This design was run with modified .lib files in place of the original ASAP7 PDK's. Gate delays, capacitances and power were changed (see the excerpt below), so these are not the results of the original ASAP7. The PDK's .lef, .gds and wire RC files are unchanged.

`src/rtl/vkey_pkg.sv`:
```
// Shared types and helpers for the virtual 5x5 key-matrix responder.
// Key index mapping: col = code / 5, row = code % 5.
package vkey_pkg;

  localparam int KEY_ROWS = 5;
  localparam int KEY_COLS = 5;
  localparam int KEY_MAX  = 24;

  typedef enum logic [2:0] {
    IDLE,
    BOUNCE_ON,
    HOLD,
    BOUNCE_OFF,
    GAP
  } state_t;

  typedef struct packed {
    logic [4:0] code;
    logic [7:0] hold;
  } cmd_t;

  typedef struct packed {
    logic [2:0] col;
    logic [2:0] row;
  } rc_t;

  function automatic rc_t code_to_rc(input logic [4:0] code);
    rc_t rc;
    rc.col = 3'(code / 5'd5);
    rc.row = 3'(code % 5'd5);
    return rc;
  endfunction

endpackage

```
`src/rtl/vkey_cmd_fifo.sv`:
```
// Key-press command queue: {code, hold} entries, power-of-2 depth.
// Flush empties the queue in one clock and wins over push/pop.
module vkey_cmd_fifo
  import vkey_pkg::*;
#(
  parameter int DEPTH = 4,
  parameter int LW    = 3
) (
  input  logic          clk,
  input  logic          rst_n,
  input  logic          push,
  input  logic          pop,
  input  logic          flush,
  input  cmd_t          din,
  output cmd_t          dout,
  output logic [LW-1:0] level,
  output logic          full,
  output logic          empty
);

  localparam int AW = $clog2(DEPTH);

  cmd_t          mem [DEPTH];
  logic [AW-1:0] wp;
  logic [AW-1:0] rp;
  logic          wr;
  logic          rd;

  assign full  = (level == LW'(DEPTH));
  assign empty = (level == '0);
  assign wr    = push && !full;
  assign rd    = pop && !empty;
  assign dout  = mem[rp];

  // Pointers and occupancy; push+pop together leave level unchanged.
  always_ff @(posedge clk or negedge rst_n) begin
    if (!rst_n) begin
      wp    <= '0;
      rp    <= '0;
      level <= '0;
    end else if (flush) begin
      wp    <= '0;
      rp    <= '0;
      level <= '0;
    end else begin
      if (wr) wp <= wp + 1'b1;
      if (rd) rp <= rp + 1'b1;
      level <= level + LW'(wr) - LW'(rd);
    end
  end

  // Storage array, no reset needed.
  always_ff @(posedge clk) begin
    if (wr && !flush) mem[wp] <= din;
  end

endmodule

```
`src/rtl/vkey_matrix_drv.sv`:
```
// Virtual key-matrix responder: plays queued key presses back to a
// column-strobing scanner as active-low row returns.
module vkey_matrix_drv
  import vkey_pkg::*;
#(
  parameter int HOLD_UNIT  = 2_000_000,
  parameter int BOUNCE_N   = 4,
  parameter int BOUNCE_CYC = 50_000,
  parameter int GAP_CYC    = 4_000_000,
  parameter int QDEPTH     = 4
) (
  input  logic                clk,
  input  logic                RSTN,
  input  logic                cmd_valid,
  output logic                cmd_ready,
  input  logic [4:0]          cmd_code,
  input  logic [7:0]          cmd_hold,
  input  logic                abort,
  input  logic [KEY_COLS-1:0] Key_x,
  output logic [KEY_ROWS-1:0] Key_y,
  output logic                busy,
  output logic                done,
  output logic                err,
  output logic [2:0]          level
);

  localparam logic [31:0] B_LAST = 32'(BOUNCE_CYC - 1);
  localparam logic [31:0] G_LAST = 32'(GAP_CYC - 1);
  localparam logic [7:0]  P_LAST = 8'(BOUNCE_N - 1);
  localparam state_t AFTER_POP  =
    (BOUNCE_N > 0) ? BOUNCE_ON : HOLD;
  localparam state_t AFTER_HOLD =
    (BOUNCE_N > 0) ? BOUNCE_OFF : GAP;

  state_t      state;
  state_t      state_n;
  logic [31:0] cnt;
  logic [31:0] cnt_n;
  logic [31:0] hold_len;
  logic [7:0]  ph;
  logic [7:0]  ph_n;
  rc_t         rc_q;
  logic        live;
  logic        live_n;
  logic        done_n;
  logic        pop;
  logic        push;
  logic        full;
  logic        empty;
  logic        closed;
  cmd_t        head;
  cmd_t        din;

  assign din       = cmd_t'({cmd_code, cmd_hold});
  assign cmd_ready = !full && !abort;
  assign push      = cmd_valid && cmd_ready
                     && (cmd_code <= 5'(KEY_MAX));
  assign busy      = (state != IDLE) || (level != '0);

  assign closed = !abort && (
      (state == HOLD)
   || (state == BOUNCE_ON  && !ph[0])
   || (state == BOUNCE_OFF &&  ph[0]));

  vkey_cmd_fifo #(
    .DEPTH (QDEPTH),
    .LW    (3)
  ) u_fifo (
    .clk   (clk),
    .rst_n (RSTN),
    .push  (push),
    .pop   (pop),
    .flush (abort),
    .din   (din),
    .dout  (head),
    .level (level),
    .full  (full),
    .empty (empty)
  );

  // Press sequencer: next state, counters and done request.
  always_comb begin
    state_n = state;
    cnt_n   = cnt;
    ph_n    = ph;
    live_n  = live;
    done_n  = 1'b0;
    pop     = 1'b0;
    if (abort) begin
      state_n = GAP;
      cnt_n   = '0;
      ph_n    = '0;
      live_n  = 1'b0;
    end else begin
      unique case (state)
        IDLE: begin
          if (!empty) begin
            pop     = 1'b1;
            live_n  = 1'b1;
            cnt_n   = '0;
            ph_n    = '0;
            state_n = AFTER_POP;
          end
        end
        BOUNCE_ON, BOUNCE_OFF: begin
          if (cnt == B_LAST) begin
            cnt_n = '0;
            if (ph == P_LAST) begin
              ph_n    = '0;
              state_n = (state == BOUNCE_ON) ? HOLD : GAP;
            end else begin
              ph_n = ph + 8'd1;
            end
          end else begin
            cnt_n = cnt + 32'd1;
          end
        end
        HOLD: begin
          if (cnt == hold_len - 32'd1) begin
            cnt_n   = '0;
            state_n = AFTER_HOLD;
          end else begin
            cnt_n = cnt + 32'd1;
          end
        end
        GAP: begin
          if (cnt == G_LAST) begin
            cnt_n   = '0;
            done_n  = live;
            live_n  = 1'b0;
            state_n = IDLE;
          end else begin
            cnt_n = cnt + 32'd1;
          end
        end
        default: state_n = IDLE;
      endcase
    end
  end

  // Sequencer state, latched key position and hold length.
  always_ff @(posedge clk or negedge RSTN) begin
    if (!RSTN) begin
      state    <= IDLE;
      cnt      <= '0;
      ph       <= '0;
      live     <= 1'b0;
      done     <= 1'b0;
      rc_q     <= '0;
      hold_len <= '0;
    end else begin
      state <= state_n;
      cnt   <= cnt_n;
      ph    <= ph_n;
      live  <= live_n;
      done  <= done_n;
      if (pop) begin
        rc_q     <= code_to_rc(head.code);
        hold_len <= ((head.hold == 8'd0) ? 32'd1
                     : 32'(head.hold)) * 32'(HOLD_UNIT);
      end
    end
  end

  // Reject pulse for out-of-range key codes.
  always_ff @(posedge clk or negedge RSTN) begin
    if (!RSTN) err <= 1'b0;
    else err <= cmd_valid && cmd_ready
                && (cmd_code > 5'(KEY_MAX));
  end

  // Row return: one clock behind the column drive.
  always_ff @(posedge clk or negedge RSTN) begin
    if (!RSTN) begin
      Key_y <= '1;
    end else begin
      Key_y <= '1;
      if (closed && !Key_x[rc_q.col]) Key_y[rc_q.row] <= 1'b0;
    end
  end

endmodule

```
`config.mk`:
```
export PLATFORM = asap7
export DESIGN_NAME = vkey_matrix_drv
export DESIGN_NICKNAME = d
export VERILOG_FILES = /design/src/rtl/vkey_pkg.sv /design/src/rtl/vkey_cmd_fifo.sv /design/src/rtl/vkey_matrix_drv.sv
export SDC_FILE = /design/constraint.sdc
export NUM_CORES = 1
export LEC_CHECK = 0
export BUFFER_PORTS_ARGS = -buffer_cell BUFx4_ASAP7_75t_R
export CAP_MARGIN = 20
export CORE_MARGIN = 1.5
export CORE_UTILIZATION = 57
export CORNER = TC
export CTS_CLUSTER_DIAMETER = 10
export DETAILED_ROUTE_END_ITERATION = 8
export GPL_TIMING_DRIVEN = 0
export PLACE_DENSITY = 0.79
export SYNTH_ARGS = -nofsm -noshare
export SYNTH_HDL_FRONTEND = slang
export SYNTH_SLANG_ARGS = --single-unit
export TC_NLDM_LIB_FILES = /design/modified/asap7sc7p5t_AO_RVT_TT_nldm_211120.lib /design/modified/asap7sc7p5t_INVBUF_RVT_TT_nldm_220122.lib /design/modified/asap7sc7p5t_OA_RVT_TT_nldm_211120.lib /design/modified/asap7sc7p5t_SIMPLE_RVT_TT_nldm_211120.lib /design/modified/asap7sc7p5t_SEQ_RVT_TT_nldm_220123.lib
export TNS_END_PERCENT = 5
```
`constraint.sdc`:
```
# times in ps, capacitances in fF
create_clock -name clk -period 809 [get_ports clk]
set_clock_uncertainty 5 [all_clocks]
set_input_delay 0 -clock clk [delete_from_list [all_inputs] [get_ports clk]]
set_output_delay 0 -clock clk [all_outputs]
set_load 1 [all_outputs]
```
`asap7_excerpts/config.mk`:
```
# Some lines of asap7/config.mk
# A value set with ?= is a default, which the design's own settings replace.
export DONT_USE_CELLS          = *x1p*_ASAP7* *xp*_ASAP7*
export DONT_USE_CELLS          += SDF* ICG*
export IO_PLACER_H             ?= M4
export IO_PLACER_V             ?= M5
export PLACE_DENSITY ?= 0.60
export MIN_ROUTING_LAYER       ?= M2
export MIN_CLK_ROUTING_LAYER   ?= M4
export MAX_ROUTING_LAYER       ?= M7
```
`asap7_excerpts/tech.lef`:
```
# Some lines of asap7/lef/asap7_tech_1x_201209.lef
LAYER M1
  TYPE ROUTING ;
  DIRECTION VERTICAL ;
  PITCH 0.036 ;
  WIDTH 0.018 ;
END M1
LAYER M2
  TYPE ROUTING ;
  DIRECTION HORIZONTAL ;
  WIDTH 0.018 ;
  PITCH 0.045 0.036 ;
END M2
LAYER M3
  TYPE ROUTING ;
  DIRECTION VERTICAL ;
  PITCH 0.036 ;
  WIDTH 0.018 ;
END M3
LAYER M4
  TYPE ROUTING ;
  DIRECTION HORIZONTAL ;
  PITCH 0.048 ;
  WIDTH 0.024 ;
END M4
LAYER M5
  TYPE ROUTING ;
  DIRECTION VERTICAL ;
  PITCH 0.048 ;
  WIDTH 0.024 ;
END M5
LAYER M6
  TYPE ROUTING ;
  DIRECTION HORIZONTAL ;
  PITCH 0.064 ;
  WIDTH 0.032 ;
END M6
LAYER M7
  TYPE ROUTING ;
  DIRECTION VERTICAL ;
  PITCH 0.064 ;
  WIDTH 0.032 ;
  TYPE ROUTING ;
  DIRECTION VERTICAL ;
END M7
# Some lines of asap7/lef/asap7sc7p5t_28_R_1x_220121a.lef
SITE asap7sc7p5t
  CLASS CORE ;
  SIZE 0.054 BY 0.270 ;
END asap7sc7p5t
```
`asap7_excerpts/setRC.tcl`:
```
# Some lines of asap7/setRC.tcl
# Resistance in kohm and capacitance in fF, per um of wire. Final timing uses extracted values instead.
set_layer_rc -layer M2 -resistance 4.62311E-02 -capacitance 1.84542E-01
set_layer_rc -layer M3 -resistance 3.63251E-02 -capacitance 1.53955E-01
set_layer_rc -layer M4 -resistance 2.03083E-02 -capacitance 1.89434E-01
set_layer_rc -layer M5 -resistance 1.93005E-02 -capacitance 1.71593E-01
set_layer_rc -layer M6 -resistance 1.18619E-02 -capacitance 1.76146E-01
set_layer_rc -layer M7 -resistance 1.25311E-02 -capacitance 1.47030E-01
set_wire_rc -signal -resistance 3.23151E-02 -capacitance 1.73323E-01
set_wire_rc -clock -resistance 5.13971E-02 -capacitance 1.44549E-01
```
`asap7_excerpts/modified/cells.lib`:
```
/* Modified .lib (not the original ASAP7 values) */
/* An excerpt, not the whole library; the values are the modified ones that the flow read. Cells:
   for some kinds of gate, the type with the most instances after synthesis of run 1. Some cells of
   the worst setup path after synthesis of run 1 are included. Delay tables are given for some arcs
   of that path, cut to the rows and columns near its slews and loads. Where several tables fit an
   arc's edges, the slowest sets its delay; tables that set no delay on this path are left out.
   Further tables are examples, with their first few index points only. Units and nominal
   conditions, the same in each file, are given once. Other cells, attributes and tables are
   omitted. */
/* /design/modified/asap7sc7p5t_AO_RVT_TT_nldm_211120.lib (modified) */
library (asap7sc7p5t_AO_RVT_TT_nldm_211120) {
  delay_model : table_lookup;
  capacitive_load_unit (1,ff);
  leakage_power_unit : "1pW";
  time_unit : "1ps";
  voltage_unit : "1V";
  nom_voltage : 0.7;
  lu_table_template (delay_template_7x7_x1) {
    variable_1 : input_net_transition;
    variable_2 : total_output_net_capacitance;
  }
  cell (AO211x2_ASAP7_75t_R) {
    area : 0.23328;
    pin (Y) {
      direction : output;
      function : "(A1 * A2) + (B) + (C)";
      timing () {
        related_pin : "B";
        timing_sense : positive_unate;
        timing_type : combinational;
        when : "(A1 * !A2 * !C)";
        cell_fall (delay_template_7x7_x1) {
          index_1 ("5, 10, 20");
          index_2 ("2.88, 5.76");
          values ( \
            "29.0124, 35.1468", \
            "30.3984, 36.5347", \
            "33.0593, 39.2024" \
          );
        }
      }
    }
    pin (A1) {
      direction : input;
      capacitance : 1.06749;
    }
    pin (A2) {
      direction : input;
      capacitance : 1.00582;
    }
    pin (B) {
      direction : input;
      capacitance : 0.967758;
    }
    pin (C) {
      direction : input;
      capacitance : 1.01465;
    }
  }
  cell (AO21x1_ASAP7_75t_R) {
    area : 0.08748;
    leakage_power () {
      value : 160.16;
    }
    pin (Y) {
      direction : output;
      function : "(A1 * A2) + (B)";
    }
    pin (A1) {
      direction : input;
      capacitance : 0.656109;
    }
    pin (A2) {
      direction : input;
      capacitance : 0.672624;
    }
    pin (B) {
      direction : input;
      capacitance : 0.67347;
    }
  }
}
/* /design/modified/asap7sc7p5t_INVBUF_RVT_TT_nldm_220122.lib (modified) */
library (asap7sc7p5t_INVBUF_RVT_TT_nldm_211120) {
  lu_table_template (delay_template_7x7_x1) {
    variable_1 : input_net_transition;
    variable_2 : total_output_net_capacitance;
  }
  cell (BUFx2_ASAP7_75t_R) {
    area : 0.0729;
    leakage_power () {
      value : 234.653;
    }
    pin (Y) {
      direction : output;
      function : "A";
    }
    pin (A) {
      direction : input;
      capacitance : 0.544965;
    }
  }
  cell (BUFx6f_ASAP7_75t_R) {
    area : 0.1458;
    pin (Y) {
      direction : output;
      function : "A";
      timing () {
        related_pin : "A";
        timing_sense : positive_unate;
        timing_type : combinational;
        cell_fall (delay_template_7x7_x1) {
          index_1 ("5, 10, 20, 40, 80");
          index_2 ("2.88, 5.76");
          values ( \
            "14.1117, 16.1128", \
            "15.7404, 17.7432", \
            "18.9218, 20.8962", \
            "24.2736, 26.346", \
            "31.6649, 33.9208" \
          );
        }
      }
    }
    pin (A) {
      direction : input;
      capacitance : 1.22693;
    }
  }
  cell (INVx1_ASAP7_75t_R) {
    area : 0.04374;
    leakage_power () {
      value : 77.7614;
    }
    pin (Y) {
      direction : output;
      function : "!A";
      timing () {
        related_pin : "A";
        timing_sense : negative_unate;
        timing_type : combinational;
        cell_rise (delay_template_7x7_x1) {
          index_1 ("40, 80, 160");
          index_2 ("1.44, 2.88, 5.76");
          values ( \
            "30.22, 41.2247, 58.3444", \
            "41.06, 56.5614, 79.3066", \
            "55.9249, 77.4691, 109.165" \
          );
        }
      }
    }
    pin (A) {
      direction : input;
      capacitance : 0.483544;
    }
  }
}
/* /design/modified/asap7sc7p5t_OA_RVT_TT_nldm_211120.lib (modified) */
library (asap7sc7p5t_OA_RVT_TT_nldm_211120) {
  lu_table_template (delay_template_7x7_x1) {
    variable_1 : input_net_transition;
    variable_2 : total_output_net_capacitance;
  }
  power_lut_template (power_template_7x7_x1) {
    variable_1 : input_transition_time;
    variable_2 : total_output_net_capacitance;
  }
  cell (OA21x2_ASAP7_75t_R) {
    area : 0.10206;
    leakage_power () {
      value : 142.258;
    }
    pin (Y) {
      direction : output;
      function : "(A1 * B) + (A2 * B)";
      internal_power () {
        related_pin : "B";
        when : "(!A1 * A2)";
        rise_power (power_template_7x7_x1) {
          index_1 ("5, 10");
          index_2 ("1.44, 2.88");
          values ( \
            "0.13044, 0.136744", \
            "0.127659, 0.133773" \
          );
        }
      }
    }
    pin (A1) {
      direction : input;
      capacitance : 0.615699;
    }
    pin (A2) {
      direction : input;
      capacitance : 0.649229;
    }
    pin (B) {
      direction : input;
      capacitance : 0.635646;
    }
  }
  cell (OA31x2_ASAP7_75t_R) {
    area : 0.2187;
    pin (Y) {
      direction : output;
      function : "(A1 * B1) + (A2 * B1) + (A3 * B1)";
      timing () {
        related_pin : "A2";
        timing_sense : positive_unate;
        timing_type : combinational;
        cell_rise (delay_template_7x7_x1) {
          index_1 ("10, 20");
          index_2 ("1.44, 2.88");
          values ( \
            "27.6695, 31.6644", \
            "30.7855, 34.7597" \
          );
        }
      }
    }
    pin (A1) {
      direction : input;
      capacitance : 0.978749;
    }
    pin (A2) {
      direction : input;
      capacitance : 0.983812;
    }
    pin (A3) {
      direction : input;
      capacitance : 1.18064;
    }
    pin (B1) {
      direction : input;
      capacitance : 0.556998;
    }
  }
}
/* /design/modified/asap7sc7p5t_SIMPLE_RVT_TT_nldm_211120.lib (modified) */
library (asap7sc7p5t_SIMPLE_RVT_TT_nldm_211120) {
  lu_table_template (delay_template_7x7_x1) {
    variable_1 : input_net_transition;
    variable_2 : total_output_net_capacitance;
  }
  power_lut_template (power_template_7x7_x1) {
    variable_1 : input_transition_time;
    variable_2 : total_output_net_capacitance;
  }
  cell (AND2x2_ASAP7_75t_R) {
    area : 0.08748;
    leakage_power () {
      value : 125.82;
    }
    pin (Y) {
      direction : output;
      function : "(A * B)";
    }
    pin (A) {
      direction : input;
      capacitance : 0.391494;
    }
    pin (B) {
      direction : input;
      capacitance : 0.426321;
    }
  }
  cell (AND2x4_ASAP7_75t_R) {
    area : 0.1458;
    pin (Y) {
      direction : output;
      function : "(A * B)";
      timing () {
        related_pin : "B";
        timing_sense : positive_unate;
        timing_type : combinational;
        cell_fall (delay_template_7x7_x1) {
          index_1 ("5, 10");
          index_2 ("2.88, 5.76");
          values ( \
            "20.331, 23.6965", \
            "22.1479, 25.5505" \
          );
        }
      }
    }
    pin (A) {
      direction : input;
      capacitance : 0.828484;
    }
    pin (B) {
      direction : input;
      capacitance : 0.798998;
    }
  }
  cell (FAx1_ASAP7_75t_R) {
    area : 0.20412;
    pin (CON) {
      direction : output;
      function : "(!A * !B) + (!A * !CI) + (!B * !CI)";
      timing () {
        related_pin : "A";
        timing_sense : negative_unate;
        timing_type : combinational;
        when : "(B * !CI)";
        cell_rise (delay_template_7x7_x1) {
          index_1 ("10, 20, 40, 80");
          index_2 ("1.44, 2.88, 5.76");
          values ( \
            "29.7498, 42.3181, 67.4082", \
            "32.9562, 45.5746, 70.6887", \
            "38.9515, 51.6369, 76.7177", \
            "48.6494, 62.9141, 88.289" \
          );
        }
      }
    }
    pin (SN) {
      direction : output;
      function : "(A * B * !CI) + (A * !B * CI) + (!A * B * CI) + (!A * !B * !CI)";
    }
    pin (A) {
      direction : input;
      capacitance : 1.6808;
    }
    pin (B) {
      direction : input;
      capacitance : 1.83697;
    }
    pin (CI) {
      direction : input;
      capacitance : 1.3749;
    }
  }
  cell (MAJx2_ASAP7_75t_R) {
    area : 0.13122;
    leakage_power () {
      value : 255.633;
    }
    pin (Y) {
      direction : output;
      function : "(A * B) + (A * C) + (B * C)";
    }
    pin (A) {
      direction : input;
      capacitance : 0.549809;
    }
    pin (B) {
      direction : input;
      capacitance : 1.03749;
    }
    pin (C) {
      direction : input;
      capacitance : 0.882289;
    }
  }
  cell (NAND2x1_ASAP7_75t_R) {
    area : 0.08748;
    leakage_power () {
      value : 82.112;
    }
    pin (Y) {
      direction : output;
      function : "(!A) + (!B)";
      timing () {
        related_pin : "A";
        timing_sense : negative_unate;
        timing_type : combinational;
        cell_rise (delay_template_7x7_x1) {
          index_1 ("20, 40");
          index_2 ("2.88, 5.76");
          values ( \
            "23.3587, 34.2547", \
            "30.5379, 41.5355" \
          );
        }
      }
    }
    pin (A) {
      direction : input;
      capacitance : 0.772343;
    }
    pin (B) {
      direction : input;
      capacitance : 0.772458;
    }
  }
  cell (NOR2x1_ASAP7_75t_R) {
    area : 0.08748;
    leakage_power () {
      value : 139.507;
    }
    pin (Y) {
      direction : output;
      function : "(!A * !B)";
      timing () {
        related_pin : "A";
        timing_sense : negative_unate;
        timing_type : combinational;
        cell_rise (delay_template_7x7_x1) {
          index_1 ("5, 10");
          index_2 ("0.72, 1.44");
          values ( \
            "9.02126, 11.7484", \
            "10.4828, 13.2314" \
          );
        }
      }
    }
    pin (A) {
      direction : input;
      capacitance : 0.871183;
    }
    pin (B) {
      direction : input;
      capacitance : 0.884947;
    }
  }
  cell (OR2x2_ASAP7_75t_R) {
    area : 0.08748;
    pin (Y) {
      direction : output;
      function : "(A) + (B)";
      timing () {
        related_pin : "B";
        timing_sense : positive_unate;
        timing_type : combinational;
        cell_rise (delay_template_7x7_x1) {
          index_1 ("5, 10, 20");
          index_2 ("1.44, 2.88");
          values ( \
            "20.3866, 24.2592", \
            "22.3235, 26.264", \
            "26.1428, 29.9796" \
          );
        }
      }
    }
    pin (A) {
      direction : input;
      capacitance : 0.410441;
    }
    pin (B) {
      direction : input;
      capacitance : 0.421819;
    }
  }
  cell (OR3x1_ASAP7_75t_R) {
    area : 0.08748;
    leakage_power () {
      value : 103.726;
    }
    pin (Y) {
      direction : output;
      function : "(A) + (B) + (C)";
    }
    pin (A) {
      direction : input;
      capacitance : 0.479122;
    }
    pin (B) {
      direction : input;
      capacitance : 0.44798;
    }
    pin (C) {
      direction : input;
      capacitance : 0.448212;
    }
  }
  cell (TIEHIx1_ASAP7_75t_R) {
    area : 0.04374;
    leakage_power () {
      value : 1.12235;
    }
    pin (H) {
      direction : output;
      function : "1";
    }
  }
  cell (XNOR2x2_ASAP7_75t_R) {
    area : 0.16038;
    leakage_power () {
      value : 364.267;
    }
    pin (Y) {
      direction : output;
      function : "(A * B) + (!A * !B)";
      timing () {
        related_pin : "B";
        timing_sense : negative_unate;
        timing_type : combinational;
        when : "!A";
        cell_fall (delay_template_7x7_x1) {
          index_1 ("10, 20, 40");
          index_2 ("1.44, 2.88");
          values ( \
            "35.9692, 39.6259", \
            "38.6206, 42.3018", \
            "42.5834, 46.2598" \
          );
        }
      }
      internal_power () {
        related_pin : "B";
        when : "!A";
        rise_power (power_template_7x7_x1) {
          index_1 ("5, 10, 20");
          index_2 ("1.44, 2.88, 5.76");
          values ( \
            "0.426031, 0.43285, 0.439551", \
            "0.422587, 0.429123, 0.435579", \
            "0.417515, 0.424051, 0.430874" \
          );
        }
      }
    }
    pin (A) {
      direction : input;
      capacitance : 0.933749;
    }
    pin (B) {
      direction : input;
      capacitance : 0.902734;
    }
  }
}
/* /design/modified/asap7sc7p5t_SEQ_RVT_TT_nldm_220123.lib (modified) */
library (asap7sc7p5t_SEQ_RVT_TT_nldm_220123) {
  lu_table_template (delay_template_7x7) {
    variable_1 : input_net_transition;
    variable_2 : total_output_net_capacitance;
  }
  power_lut_template (passive_power_template_7x1) {
    variable_1 : input_transition_time;
  }
  cell (DFFASRHQNx1_ASAP7_75t_R) {
    area : 0.37908;
    leakage_power () {
      value : 288.555;
    }
    pin (QN) {
      direction : output;
      function : "IQN";
      timing () {
        related_pin : "CLK";
        timing_sense : non_unate;
        timing_type : rising_edge;
        cell_fall (delay_template_7x7) {
          index_1 ("5, 10");
          index_2 ("0.72, 1.44, 2.88");
          values ( \
            "50.2236, 55.8077, 64.5275", \
            "51.8667, 57.4636, 66.1876" \
          );
        }
      }
    }
    pin (CLK) {
      direction : input;
      capacitance : 0.36569;
      internal_power () {
        when : "(!D * !RESETN * !SETN * !QN)";
        rise_power (passive_power_template_7x1) {
          index_1 ("5, 10");
          values ( \
            "0.224292, 0.221851" \
          );
        }
      }
    }
    pin (D) {
      direction : input;
      capacitance : 0.443726;
    }
    pin (RESETN) {
      direction : input;
      capacitance : 0.584434;
    }
    pin (SETN) {
      direction : input;
      capacitance : 0.852766;
    }
    ff (IQN,IQNN) {
      clear : "!SETN";
      clocked_on : "CLK";
      next_state : "!D";
      preset : "!RESETN";
    }
  }
}
```
(results with the modified .lib)
# Word level (Yosys, flattened, before mapping)

Memory sizes are Yosys's and may differ from the RTL's.
Cells that the tools add are included.

Flip-flop bits (word level): 89
Bits in writable memories: 52
Input bits: 22
Output and inout bits: 12
Word-level logic and storage cells: 121
Memories kept: 1

Memory list:

| memory     | words | width | read ports | clocked after memory_dff | write ports | line                | text |
|---|---|---|---|---|---|---|---|
| u_fifo.mem | 4     | 13    | 1          | 0                        | 1           | vkey_cmd_fifo.sv:23 | `cmd_t mem [DEPTH];` |

$add $sub $neg: 7
Multipliers: 1
Div/mod/pow operators: 2
$lt $le $gt $ge: 5
Equality and inequality tests: 14
Mux-type cells: 42
Bitwise operators: 1
Reductions and logical operators: 35

Operators with widths:

| operator                | number |
|---|---|
| $mux W32                | 5 |
| $pmux W32 S4            | 1 |
| $mux W8                 | 5 |
| $add A32 B1 Y32 const B | 1 |
| $eq A32 B16 Y1 const B  | 1 |
| $eq A32 B22 Y1 const B  | 1 |
| $eq A32 B32 Y1          | 1 |
| $sub A32 B1 Y32 const B | 1 |
| $mux W3                 | 8 |
| $mul A8 B14 Y22 const B | 1 |
| $pmux W8 S2             | 1 |
| $mux W1                 | 13 |
| $logic_and A1 B1 Y1     | 12 |
| $ne A3 B3 Y1 const B    | 4 |
| $pmux W3 S4             | 1 |
| $reduce_bool A3 Y1      | 4 |
| $add A8 B1 Y8 const B   | 1 |
| $eq A8 B2 Y1 const B    | 1 |
| $logic_not A8 Y1        | 1 |
| $lt A3 B4 Y1 const B    | 2 |
| $mux W2                 | 4 |
| $eq A3 B2 Y1 const B    | 2 |
| $eq A3 B3 Y1 const B    | 2 |
| $logic_not A3 Y1        | 2 |
| 23 further kinds        | 32 |

# Logic depth before layout (Yosys ltp)

Gate-level depths: netlist of run 1.

Depth after elaboration: 9
Depth in mapped cells: 21
Mapped depth without buffers: 19

# Modules after synthesis

A second synthesis of run 1 with hierarchy kept.

Cell total of the unflattened synthesis: 1192
Area, all modules: 149.270 um2

Modules (own cells, without submodules):

| module          | times used | cells each | area each (um2) | seq. area each (um2) |
|---|---|---|---|---|
| vkey_matrix_drv | 1          | 844        | 106.959         | 29.947 |
| vkey_cmd_fifo   | 1          | 348        | 42.311          | 17.817 |

# Worst setup path after synthesis of run 1

Ideal clock, no wire load.

Path kind: register to register
Start: register u_fifo.rp[0]
End: register hold_len[26]
Arrival: 759.2 ps
Required time: 785.8 ps
Slack: 26.6 ps
Cell stages (with the launch flop): 20
Path buffers: 2
Cells stage by stage: DFFASRHQNx1 -> BUFx6f -> BUFx6f -> AND2x4 -> AO211x2 -> NAND2x1 -> INVx2 -> FAx1 -> INVx1 -> OR3x1 -> AND3x1 -> OR2x2 -> XNOR2x2 -> FAx1 -> XOR2x2 -> AND3x1 -> AND5x1 -> OA31x2 -> OA21x2 -> OA31x2

Cells in the longest elaborated chain, start to end: 4

Ends and longest elaborated chain:

| element                | line                   | text |
|---|---|---|
| from (decl)            | vkey_cmd_fifo.sv:25    | `logic [AW-1:0] rp;` |
| from (signal assigned) | vkey_cmd_fifo.sv:47    | `if (rd) rp <= rp + 1'b1;` |
| $mem_v2 Z4 W13 (*)     | n/a                    |  |
| $logic_not A8 Y1       | vkey_matrix_drv.sv:159 | `hold_len <= ((head.hold == 8'd0) ? 32'd1` |
| $mux W8 (*)            | vkey_matrix_drv.sv:159 |  |
| $mul A8 B14 Y22 (*)    | vkey_matrix_drv.sv:160 | `: 32'(head.hold)) * 32'(HOLD_UNIT);` |
| to (signal assigned)   | vkey_matrix_drv.sv:159 |  |
| to (decl)              | vkey_matrix_drv.sv:39  | `logic [31:0] hold_len;` |

Mark *: on every way between the ends. The rest lies on a longest branch, timed or not.
A chain may end at the register's enable or synchronous reset.

# Worst setup path in the final report of run 1

Start: register u_fifo.rp[0]
End: register hold_len[27]

Same word-level chain as after synthesis.

# Cells and area after synthesis of run 1, for the excerpt's cell types

Cells by type:

| cell                          | number | area (um2) |
|---|---|---|
| NAND2x1                       | 99     | 8.661 |
| OA21x2                        | 90     | 9.185 |
| DFFASRHQNx1                   | 86     | 32.601 |
| INVx1                         | 81     | 3.543 |
| AND2x2                        | 72     | 6.299 |
| AO21x1                        | 62     | 5.424 |
| XNOR2x2                       | 56     | 8.981 |
| OR3x1                         | 52     | 4.549 |
| NOR2x1                        | 37     | 3.237 |
| BUFx2                         | 37     | 2.697 |
| AO211x2                       | 23     | 5.365 |
| OR2x2                         | 21     | 1.837 |
| MAJx2                         | 14     | 1.837 |
| FAx1                          | 12     | 2.449 |
| OA31x2                        | 6      | 1.312 |
| BUFx6f                        | 5      | 0.729 |
| AND2x4                        | 4      | 0.583 |
| TIEHIx1                       | 1      | 0.044 |
| types not in the excerpt (29) | 345    | 50.214 |
| total                         | 1103   | 149.547 |

# Slew, load and delay along the worst setup path after synthesis of run 1

Ideal clock, no wire load.

Path kind: register to register
Launch clock arrival: 0.0 ps

Arcs:

| cell        | arc       | edges        | slew at the input (ps) | fanout | load capacitance (fF) | cell delay (ps) |
|---|---|---|---|---|---|---|
| DFFASRHQNx1 | CLK -> QN | rise -> fall | 0.0                    | 2      | 2.61                  | 61.2 |
| BUFx6f      | A -> Y    | fall -> fall | 34.7                   | 10     | 5.06                  | 24.4 |
| BUFx6f      | A -> Y    | fall -> fall | 10.1                   | 10     | 5.24                  | 17.4 |
| AND2x4      | B -> Y    | fall -> fall | 9.5                    | 2      | 2.01                  | 20.9 |
| AO211x2     | B -> Y    | fall -> fall | 9.6                    | 5      | 3.97                  | 32.6 |
| NAND2x1     | A -> Y    | fall -> rise | 20.7                   | 6      | 3.46                  | 25.8 |
| INVx2       | A -> Y    | rise -> fall | 36.2                   | 5      | 4.68                  | 30.1 |
| FAx1        | A -> CON  | fall -> rise | 34.1                   | 4      | 3.86                  | 58.4 |
| FAx1        | CON -> SN | rise -> fall | 96.6                   | 3      | 1.59                  | 37.4 |
| INVx1       | A -> Y    | fall -> rise | 50.1                   | 3      | 1.89                  | 36.7 |
| OR3x1       | A -> Y    | rise -> rise | 42.6                   | 3      | 2.45                  | 33.3 |
| AND3x1      | C -> Y    | rise -> rise | 28.4                   | 1      | 0.42                  | 28.5 |
| OR2x2       | B -> Y    | rise -> rise | 11.8                   | 1      | 0.90                  | 21.5 |
| XNOR2x2     | B -> Y    | rise -> fall | 10.3                   | 1      | 1.37                  | 35.9 |
| FAx1        | CI -> SN  | fall -> fall | 13.1                   | 3      | 2.58                  | 82.5 |
| XOR2x2      | B -> Y    | fall -> rise | 67.2                   | 4      | 1.76                  | 50.7 |
| AND3x1      | C -> Y    | rise -> rise | 15.7                   | 4      | 1.68                  | 33.4 |
| AND5x1      | D -> Y    | rise -> rise | 23.2                   | 1      | 1.18                  | 49.8 |
| OA31x2      | A3 -> Y   | rise -> rise | 22.9                   | 2      | 1.67                  | 31.2 |
| OA21x2      | A2 -> Y   | rise -> rise | 14.7                   | 1      | 0.97                  | 22.4 |
| OA31x2      | A2 -> Y   | rise -> rise | 10.6                   | 1      | 0.44                  | 25.1 |

Arrival: 759.2 ps
Required time: 785.8 ps
Slack: 26.6 ps

(results with the modified .lib)
==> flow_metrics.tcl, run 1 <==
set metrics [dict create \
    hold_violations 0 \
    wl_per_cell_um 1.97 \
    syn_inst 1103 \
    die-area_um2 369 \
    worst-r2r-cell-count 21 \
    instances_no_fill 1470 \
    viasPerCell 7.33 \
    port_buffers 32 \
    synth.area.top_cells "DFFASRHQNx1 (22%), DFFHQNx1 (10%), OA21x2 (6.1%)" \
    dp_hpwl_mm 2.12 \
    first_global_vias 9783 \
    post-route-period-util 0.977 \
    hold_class "in -> reg" \
    synth_top_area_share 0.218 \
    fmax_mhz 1270 \
    ys_seq_elements 138 \
    io_pins 34 \
    drive_above_1_share 0.428 \
    setup_viol 0 \
    syn-cell-area_um2 150 \
    cp_top_family "compound AO/OA/AOI/OAI gates" \
    slowest_delay_ps 74 \
    place_ws_ps -49.1 \
    area_growth_pct 15.8 \
    slew_violations 0 \
    period_needed_ps 790 \
    grt_max_degree 87 \
    status "completed" \
    multiInputGateArea_um2 93.7 \
    htreeDepth 4 \
    fin_area_um2 173 \
    synth_top_area_cell "DFFASRHQNx1" \
    hold_end "u_fifo.mem[0][7]" \
    coreArea_um2 257 \
    crit_type "reg -> reg" \
    via_count 10800 \
    synth_most_common_cell "NAND2x1" \
    path_cells "BUFx6f -> BUFx6f -> AND2x4 -> AO211x2 -> NAND2x2 -> INVx4 -> FAx1 -> INVx1 -> OR3x1 -> AND3x1 -> OR2x2 -> XNOR2x2 -> FAx1 -> NAND2x1 -> AND4x1 -> OA21x2 -> AO33x2 -> AO222x2 -> AO21x1 -> OR4x1 -> OA211x2" \
    drt_iter0_markers 293 \
    critPathRequiredTime_ps 869 \
    cts-root-buf "BUFx4" \
    hp-start "cmd_hold[7]" \
    die_w_um 19.2 \
    yosys.cell_types.count 47 \
    yosys_warnings 1 \
    dp_cells 1338 \
    clk_latency_ps 76 \
    num_rows 59 \
    reg2reg_from "u_fifo.rp[0]" \
    cts_inserted_buffers 17 \
    max_slew_margin 0.571 \
    start_util 0.581 \
    routed_wl_mm 2.90 \
    syn_avg_cell_area_um2 0.136 \
    die_h_um 19.2 \
    drc 0 \
    dr.pass1.iters 4 \
    grt_pass1_wl_mm 4.72 \
    fin_ws_ps 19.0 \
    grt_usage 0.0955 \
    seqCellArea_um2 47.8 \
    path_buf_inv 4 \
    nets 1373 \
    ys_seq_area_frac 0.319 \
    clk_pin_slew_ps 13 \
    cts.sinks 138 \
    rrSetupSlack_ps 19 \
    place_congestion 0.575 \
    async_flop_share 0.623 \
    whs_path_depth 5 \
    fill_cells 1285 \
    n_antenna_cell 0 \
    cp-start-kind "flop" \
    synth_ff_type "DFFASRHQNx1" \
    cp_max_fo 10 \
    max_cap_viol_count 0 \
    cts_tree "built" \
    ys_top_cells_by_count "NAND2x1 (99), OA21x2 (90), DFFASRHQNx1 (86)" \
    placed_area_um2 160 \
    worstSetupEndpointType "flop" \
    clk_path_buf_depth 2 \
    utilization 0.674 \
    antenna_left 0 \
    overflow 0 \
    r2r-end "hold_len[27]" \
    tightest_slew_ps 137 \
    crit_arrival_ps 850 \
    crit_slowest_cell "FAx1" \
]
cell families (layout without fill, tap and decap cells):
kind of cell | after synthesis | count (layout) | synth area share
AOI/OAI and AO/OA | 291 | 291 | 0.239
xor gates and xnor gates | 88 | 88 | 0.0944
adders and majority gates | 26 | 26 | 0.0287
buffers and inverters | 137 | 301 | 0.0541
DFF | 138 | 138 | 0.319
other | 1 | 86 | 0.000292
and+or+nand+nor | 422 | 422 | 0.264
flip-flops by register name, indices dropped and copies added, names as in the netlist:
signal	cells
u_fifo.rp	2
live	1
Key_y	5
state	3
rc_q	6
cnt	32
u_fifo.level	3
hold_len	22
done	1
ph	8
u_fifo.mem	52
err	1
u_fifo.wp	2
what timing repair did:
action,in CTS,in global routing
endpoints found under the setup margin,5,3
gates cloned,0,0
setup buffers,4,11
pin swaps,2,5
endpoints found under the hold margin,152,6
hold buffers,84,1
per-layer routing:
layer | part of all wire | global-route usage | routed length, um
M7 | 0 | 0 | 0
M6 | 0 | 0 | 0
M5 | 0.014 | 0.0145 | 42
M4 | 0.063 | 0.0171 | 183
M3 | 0.55 | 0.218 | 1610
M2 | 0.37 | 0.209 | 1070
worst max path at each step:
| stage | from | to | slack [ps] | cells past startpoint |
|---|---|---|---|---|
| after floorplan | u_fifo.rp[0] | hold_len[26] | 27 | 19 |
| after global placement | u_fifo.rp[0] | hold_len[26] | -43 | 19 |
| after detailed placement | u_fifo.rp[0] | hold_len[26] | -49 | 19 |
| after CTS | u_fifo.rp[0] | hold_len[27] | 2 | 20 |
| after global routing | u_fifo.rp[0] | hold_len[27] | -0.02 | 21 |
| final | u_fifo.rp[0] | hold_len[27] | 19 | 21 |
tightest hold or removal path, stage by stage:
cell    delay (ps)
BUFx2           14
BUFx2           15
BUFx4           21
BUFx2           20
OA21x2          24
through the flow:
step | hold WS (ps) | TNS [ps]
floorplan | -30.6 | 0
global placement | 20.9 | -86.4
detailed placement | 21.2 | -108
CTS | 0.132 | 0
global route | 0.688 | -0.0190
finish | 2.66 | 0
layout by cell type, fill, tap and decap left out, types with 6 or more instances in the layout:
cell type,netlist,layout
BUFx2,37,121
NAND2x1,99,98
OA21x2,90,90
DFFASRHQNx1,86,86
TIEHIx1,1,86
INVx1,81,82
AND2x2,72,72
AO21x1,62,62
XNOR2x2,56,56
AND3x1,56,56
OR3x1,52,52
DFFHQNx1,52,52
NOR2x1,37,37
BUFx4,0,33
XOR2x2,32,32
AND4x1,31,31
OA211x2,28,28
OAI21x1,24,24
AO211x2,23,23
AOI21x1,23,23
OR2x2,21,21
BUFx3,5,20
OR4x1,20,20
BUFx10,0,16
MAJx2,14,14
AOI211x1,13,13
FAx1,12,12
AND5x1,11,11
INVx4,2,8
OR5x1,6,6
NOR3x1,6,6
OA31x2,6,6
cell type report:
class / instances / share of cell area
sequential: 138 / 0.276
inverter: 89 / 0.0242
clock buffer: 18 / 0.0205
clock inverter: 14 / 0.0114
buffer: 48 / 0.0230
tie: 86 / 0.0217
timing repair buffer: 132 / 0.0628
tap: 118 / 0.0199
multi-input combinational: 827 / 0.541
Power of run 1 is not shown: default switching activity piles up to over one toggle a cycle in this logic, so the estimate is an artifact.
==> inputs of run 2 (changes only) <==
GPL_ROUTABILITY_DRIVEN = 0   (was not set)
MAX_ROUTING_LAYER = M5   (was not set)
(results with the modified .lib)
==> run 2 against run 1 <==
Against the previous run:
- final cell count about the same
- sequential share of layout area about the same
- non-clock buffer count down 1
- critical endpoint unchanged
- fmax about the same
- first-iteration DRC count up 8.9%
==> flow_metrics.tcl, run 2 (synthesis gave the netlist of run 1 again) <==
set metrics [dict create \
    status "completed" \
    num_rows 59 \
    top_register "u_fifo.mem" \
    die-area_um2 369 \
    cts_inserted_buffers 17 \
    grt_max_degree 87 \
    period_needed_ps 790 \
    drt_iter0_markers 319 \
    first_global_vias 9786 \
    cts.sinks 138 \
    cp_max_fo 10 \
    viasPerCell 7.28 \
    coreArea_um2 257 \
    largest_reg_flops 52 \
    dp_cells 1338 \
    htreeDepth 4 \
    area_growth_pct 15.8 \
    nets 1372 \
    drc 0 \
    crit_arrival_ps 850 \
    routed_wl_mm 2.90 \
    dp_hpwl_mm 2.12 \
    drive_above_1_share 0.427 \
    n_antenna_cell 0 \
    max_slew_margin 0.596 \
    post-route-period-util 0.977 \
    grt_pass1_wl_mm 4.72 \
    dr.pass1.iters 4 \
    fill_cells 1284 \
    io_pins 34 \
    antenna_left 0 \
    worstSetupEndpointType "flop" \
    setup_viol 0 \
    clk_latency_ps 76 \
    final_common_cell "BUFx2" \
    slew_violations 0 \
    tightest_slew_ps 129 \
    max_cap_viol_count 0 \
    hold_violations 0 \
    clk_path_buf_depth 2 \
    overflow 0 \
    critPathRequiredTime_ps 869 \
    grt_usage 0.125 \
    mostFrequentLayoutCells "BUFx2 (121), NAND2x1 (98), OA21x2 (90)" \
    wl_per_cell_um 1.97 \
    via_count 10700 \
    largestRegisters "u_fifo.mem (52), cnt (32), hold_len (22)" \
    multiInputGateArea_um2 93.7 \
    port_buffers 32 \
    fmax_mhz 1270 \
    start_util 0.581 \
    crit_type "reg -> reg" \
    cts_tree "built" \
    die_w_um 19.2 \
    die_h_um 19.2 \
    cts-root-buf "BUFx4" \
    cp-start-kind "flop" \
    clk_pin_slew_ps 13 \
    seqCellArea_um2 47.8 \
    hold_class "in -> reg" \
    instances_no_fill 1469 \
]
## run 2: changes by cell type in the layout (fill, tap and decap cells not counted), sizes merged
cell,before,now
BUF,198,197
## run 2: metal layers
layer	global-route usage	up-vias	wire (um)
M1	-	4228	-
M2	0.209	5984	1090
M4	0.0181	43	173
M5	0.0133	0	31
M7	-	-	0
M6	-	0	0
M3	0.219	436	1610
## run 2: stage by stage
stage / setup slack, ps / utilization / instance area (um^2) / hold slack [ps] / setup TNS (ps)
floorplan: 26.6 / - / 153 / -30.6 / 0
global route: -0.997 / 0.673 / 173 / 0.543 / -0.997
detailed placement: -49.2 / 0.622 / 160 / 21.2 / -108
CTS: 2.11 / 0.669 / 172 / 0.0918 / 0
global placement: -43.3 / 0.622 / 160 / 20.9 / -86.9
finish: 18.7 / 0.673 / 173 / 3.50 / 0
## run 2: critical path, stage by stage (launching register included)
cell and delay, ps:
DFFASRHQNx1 69, BUFx6f 27, BUFx6f 19, AND2x4 23
AO211x2 36, NAND2x2 26, INVx4 20, FAx1 73
INVx1 39, OR3x1 38, AND3x1 32, OR2x2 23
XNOR2x2 36, FAx1 37, NAND2x1 14, AND4x1 24
OA21x2 26, AO33x2 50, AO222x2 46, AO21x1 30
OR4x1 43, OA211x2 38
## run 2: repair_timing
item / CTS / global route
pin swaps: 2 / 5
setup buffers: 4 / 10
hold endpoints to repair: 152 / 7
endpoints found under the setup margin: 5 / 3
hold buffers: 84 / 1
cloned: 0 / 0
## run 2: worst paths after layout
check / cells past startpoint / slack, ps / to / start
worst max-delay path: 21 / 19 / hold_len[27] / u_fifo.rp[0]
worst min-delay path: 5 / 3 / u_fifo.mem[0][7] / cmd_hold[7]
worst max register to register: 21 / 19 / hold_len[27] / u_fifo.rp[0]
worst min register to register: 1 / 50 / live / live
max in group asynchronous: 7 / 704 / Key_y[4] / RSTN
min in group asynchronous: 7 / 9 / hold_len[14] / RSTN
## run 2: layout make-up
class	instances	area share
Sequential cell	138	0.276
Buffer	48	0.0230
Multi-Input combinational cell	827	0.541
Inverter	89	0.0242
Clock buffer	18	0.0205
Clock inverter	14	0.0115
Timing Repair Buffer	131	0.0623
Tap cell	118	0.0199
Tie cell	86	0.0217
Power of run 2 is left out for the same reason.
==> inputs of run 3 (changes only) <==
CORE_UTILIZATION = 60   (was 57)
CTS_CLUSTER_SIZE = 24   (was not set)
GPL_TIMING_DRIVEN = not set   (was 0)
clock period = 750 ps   (was 809 ps; I/O delays follow)
(results with the modified .lib)
==> run 3 against run 2 <==
Against the previous run:
- critical path depth unchanged
- sequential share of layout area up 0.12 points
- fmax up 8.6%
- utilization up 2.5 points
- via count down 0.33%
- critical path type unchanged
==> flow_metrics.tcl, run 3 (synthesis gave the netlist of run 1 again) <==
set metrics [dict create \
    routed_wl_mm 2.79 \
    period_needed_ps 728 \
    slew_violations 0 \
    area_growth_pct 15.3 \
    cts-root-buf "BUFx4" \
    clk_pin_slew_ps 13 \
    cts_inserted_buffers 17 \
    hold_violations 0 \
    crit_arrival_ps 789 \
    top_register "u_fifo.mem" \
    critPathRequiredTime_ps 811 \
    tns_ps 0 \
    max_cap_viol_count 0 \
    grt_util_m2 0.220 \
    slowest_delay_ps 62 \
    coreArea_um2 247 \
    clk_latency_ps 77 \
    cp_max_fo 9 \
    htreeDepth 4 \
    grt_pass1_wl_mm 4.53 \
    io_pins 34 \
    instances_no_fill 1446 \
    dr.pass1.iters 4 \
    grt_usage 0.126 \
    post-route-period-util 0.971 \
    drive_above_1_share 0.419 \
    fmax_mhz 1370 \
    path_buf_inv 5 \
    cts.sinks 138 \
    via_count 10700 \
    clk_path_buf_depth 2 \
    cp_top_family "compound AO/OA/AOI/OAI gates" \
    seqCellArea_um2 47.8 \
    start_util 0.606 \
    worstSetupEndpointType "flop" \
    overflow 0 \
    multiInputGateArea_um2 93.7 \
    hold_class "in -> async" \
    num_rows 58 \
    cp-start-kind "flop" \
    max_slew_margin 0.202 \
    nets 1351 \
    n_antenna_cell 0 \
    drt_iter0_markers 256 \
    die_w_um 18.8 \
    dp_hpwl_mm 2.01 \
    rsz0062_at_grt "no" \
    first_global_vias 9562 \
    die-area_um2 353 \
    crit_slowest_cell "DFFASRHQNx1" \
    path_cells "BUFx3 -> INVx3 -> AO211x2 -> NAND2x2 -> INVx4 -> FAx1 -> BUFx3 -> INVx1 -> OR3x1 -> AOI21x1 -> OR2x2 -> XNOR2x2 -> FAx1 -> NAND2x1 -> AND4x1 -> OA21x2 -> AO33x2 -> AO222x2 -> AO21x1 -> OR4x1 -> OA211x2" \
    port_buffers 33 \
    crit_type "reg -> reg" \
    grtUsagem3 0.211 \
    largestRegisters "u_fifo.mem (52), cnt (32), hold_len (22)" \
    final_common_cell "NAND2x1" \
    fill_cells 1188 \
    die_h_um 18.8 \
    busiest_layer "M2" \
    grt_max_degree 87 \
    largest_reg_flops 52 \
    wl_per_cell_um 1.93 \
    tightest_slew_ps 255 \
    viasPerCell 7.37 \
    m4_usage 0.0171 \
    drc 0 \
    antenna_left 0 \
    mostFrequentLayoutCells "NAND2x1 (98), OA21x2 (90), DFFASRHQNx1 (86), TIEHIx1 (86), BUFx2 (84)" \
    status "completed" \
    setup_viol 0 \
    dp_cells 1323 \
    cts_tree "built" \
]
## run 3: cell types whose count changed in the layout (fill, tap and decap cells not counted), sizes merged
cell / before / now
BUF: 197 / 176
CKINVDC: 3 / 6
INV: 100 / 97
## run 3: path summary, 6_finish.rpt
path	from	end	slack, ps	cells after the start
setup reg to reg	u_fifo.rp[0]	hold_len[27]	22	21
max in group asynchronous	RSTN	Key_y[3]	657	6
hold / removal	RSTN	cnt[24]	2	6
hold reg to reg	live	live	52	1
setup / recovery	u_fifo.rp[0]	hold_len[27]	22	21
min in group clk	cmd_hold[2]	u_fifo.mem[3][2]	12	6
## run 3: metrics by stage
step / util / cell area [um^2] / hold WS, ps / setup slack, ps
3_3_place_gp: 0.645 / 159 / 21.0 / -10.5
6_report: 0.698 / 172 / 2.18 / 22.0
4_1_cts: 0.698 / 172 / 3.69 / 6.03
3_5_place_dp: 0.645 / 159 / 21.7 / -19.3
2_1_floorplan: - / 153 / -30.6 / -13.6
5_1_grt: 0.698 / 172 / 2.06 / 1.32
## run 3: area by class of cell
class | count | area share
inverters | 89 | 0.0242
well taps | 116 | 0.0196
flip-flops and latches | 138 | 0.277
clock inverters | 14 | 0.0157
tie cells | 86 | 0.0218
clock buffers | 18 | 0.0214
repair buffers | 158 | 0.0767
multi-input cells | 827 | 0.544
## run 3: worst reg2reg max path, stage by stage, from the launching register on
cell	delay, ps
DFFASRHQNx1	62
BUFx3	23
INVx3	25
AO211x2	46
NAND2x2	12
INVx4	14
FAx1	57
BUFx3	24
INVx1	15
OR3x1	44
AOI21x1	20
OR2x2	26
XNOR2x2	36
FAx1	38
NAND2x1	13
AND4x1	20
OA21x2	27
AO33x2	53
AO222x2	46
AO21x1	29
OR4x1	44
OA211x2	39
## run 3: routing by layer
| layer | vias up | routed length [um] |
|---|---|---|
| M7 | - | 0 |
| M6 | 0 | 0 |
| M5 | 0 | 55 |
| M4 | 45 | 195 |
| M3 | 500 | 1490 |
| M2 | 5925 | 1050 |
| M1 | 4186 | - |
## run 3: timing repair
action / 4_1_cts / 5_1_grt
hold endpoints to repair: 151 / 0
cloned: 0 / 0
hold buffers: 85 / 0
setup endpoints to repair: 4 / 3
setup buffers: 4 / 2
pin swaps: 3 / 2
Power of run 3 is left out for the same reason.
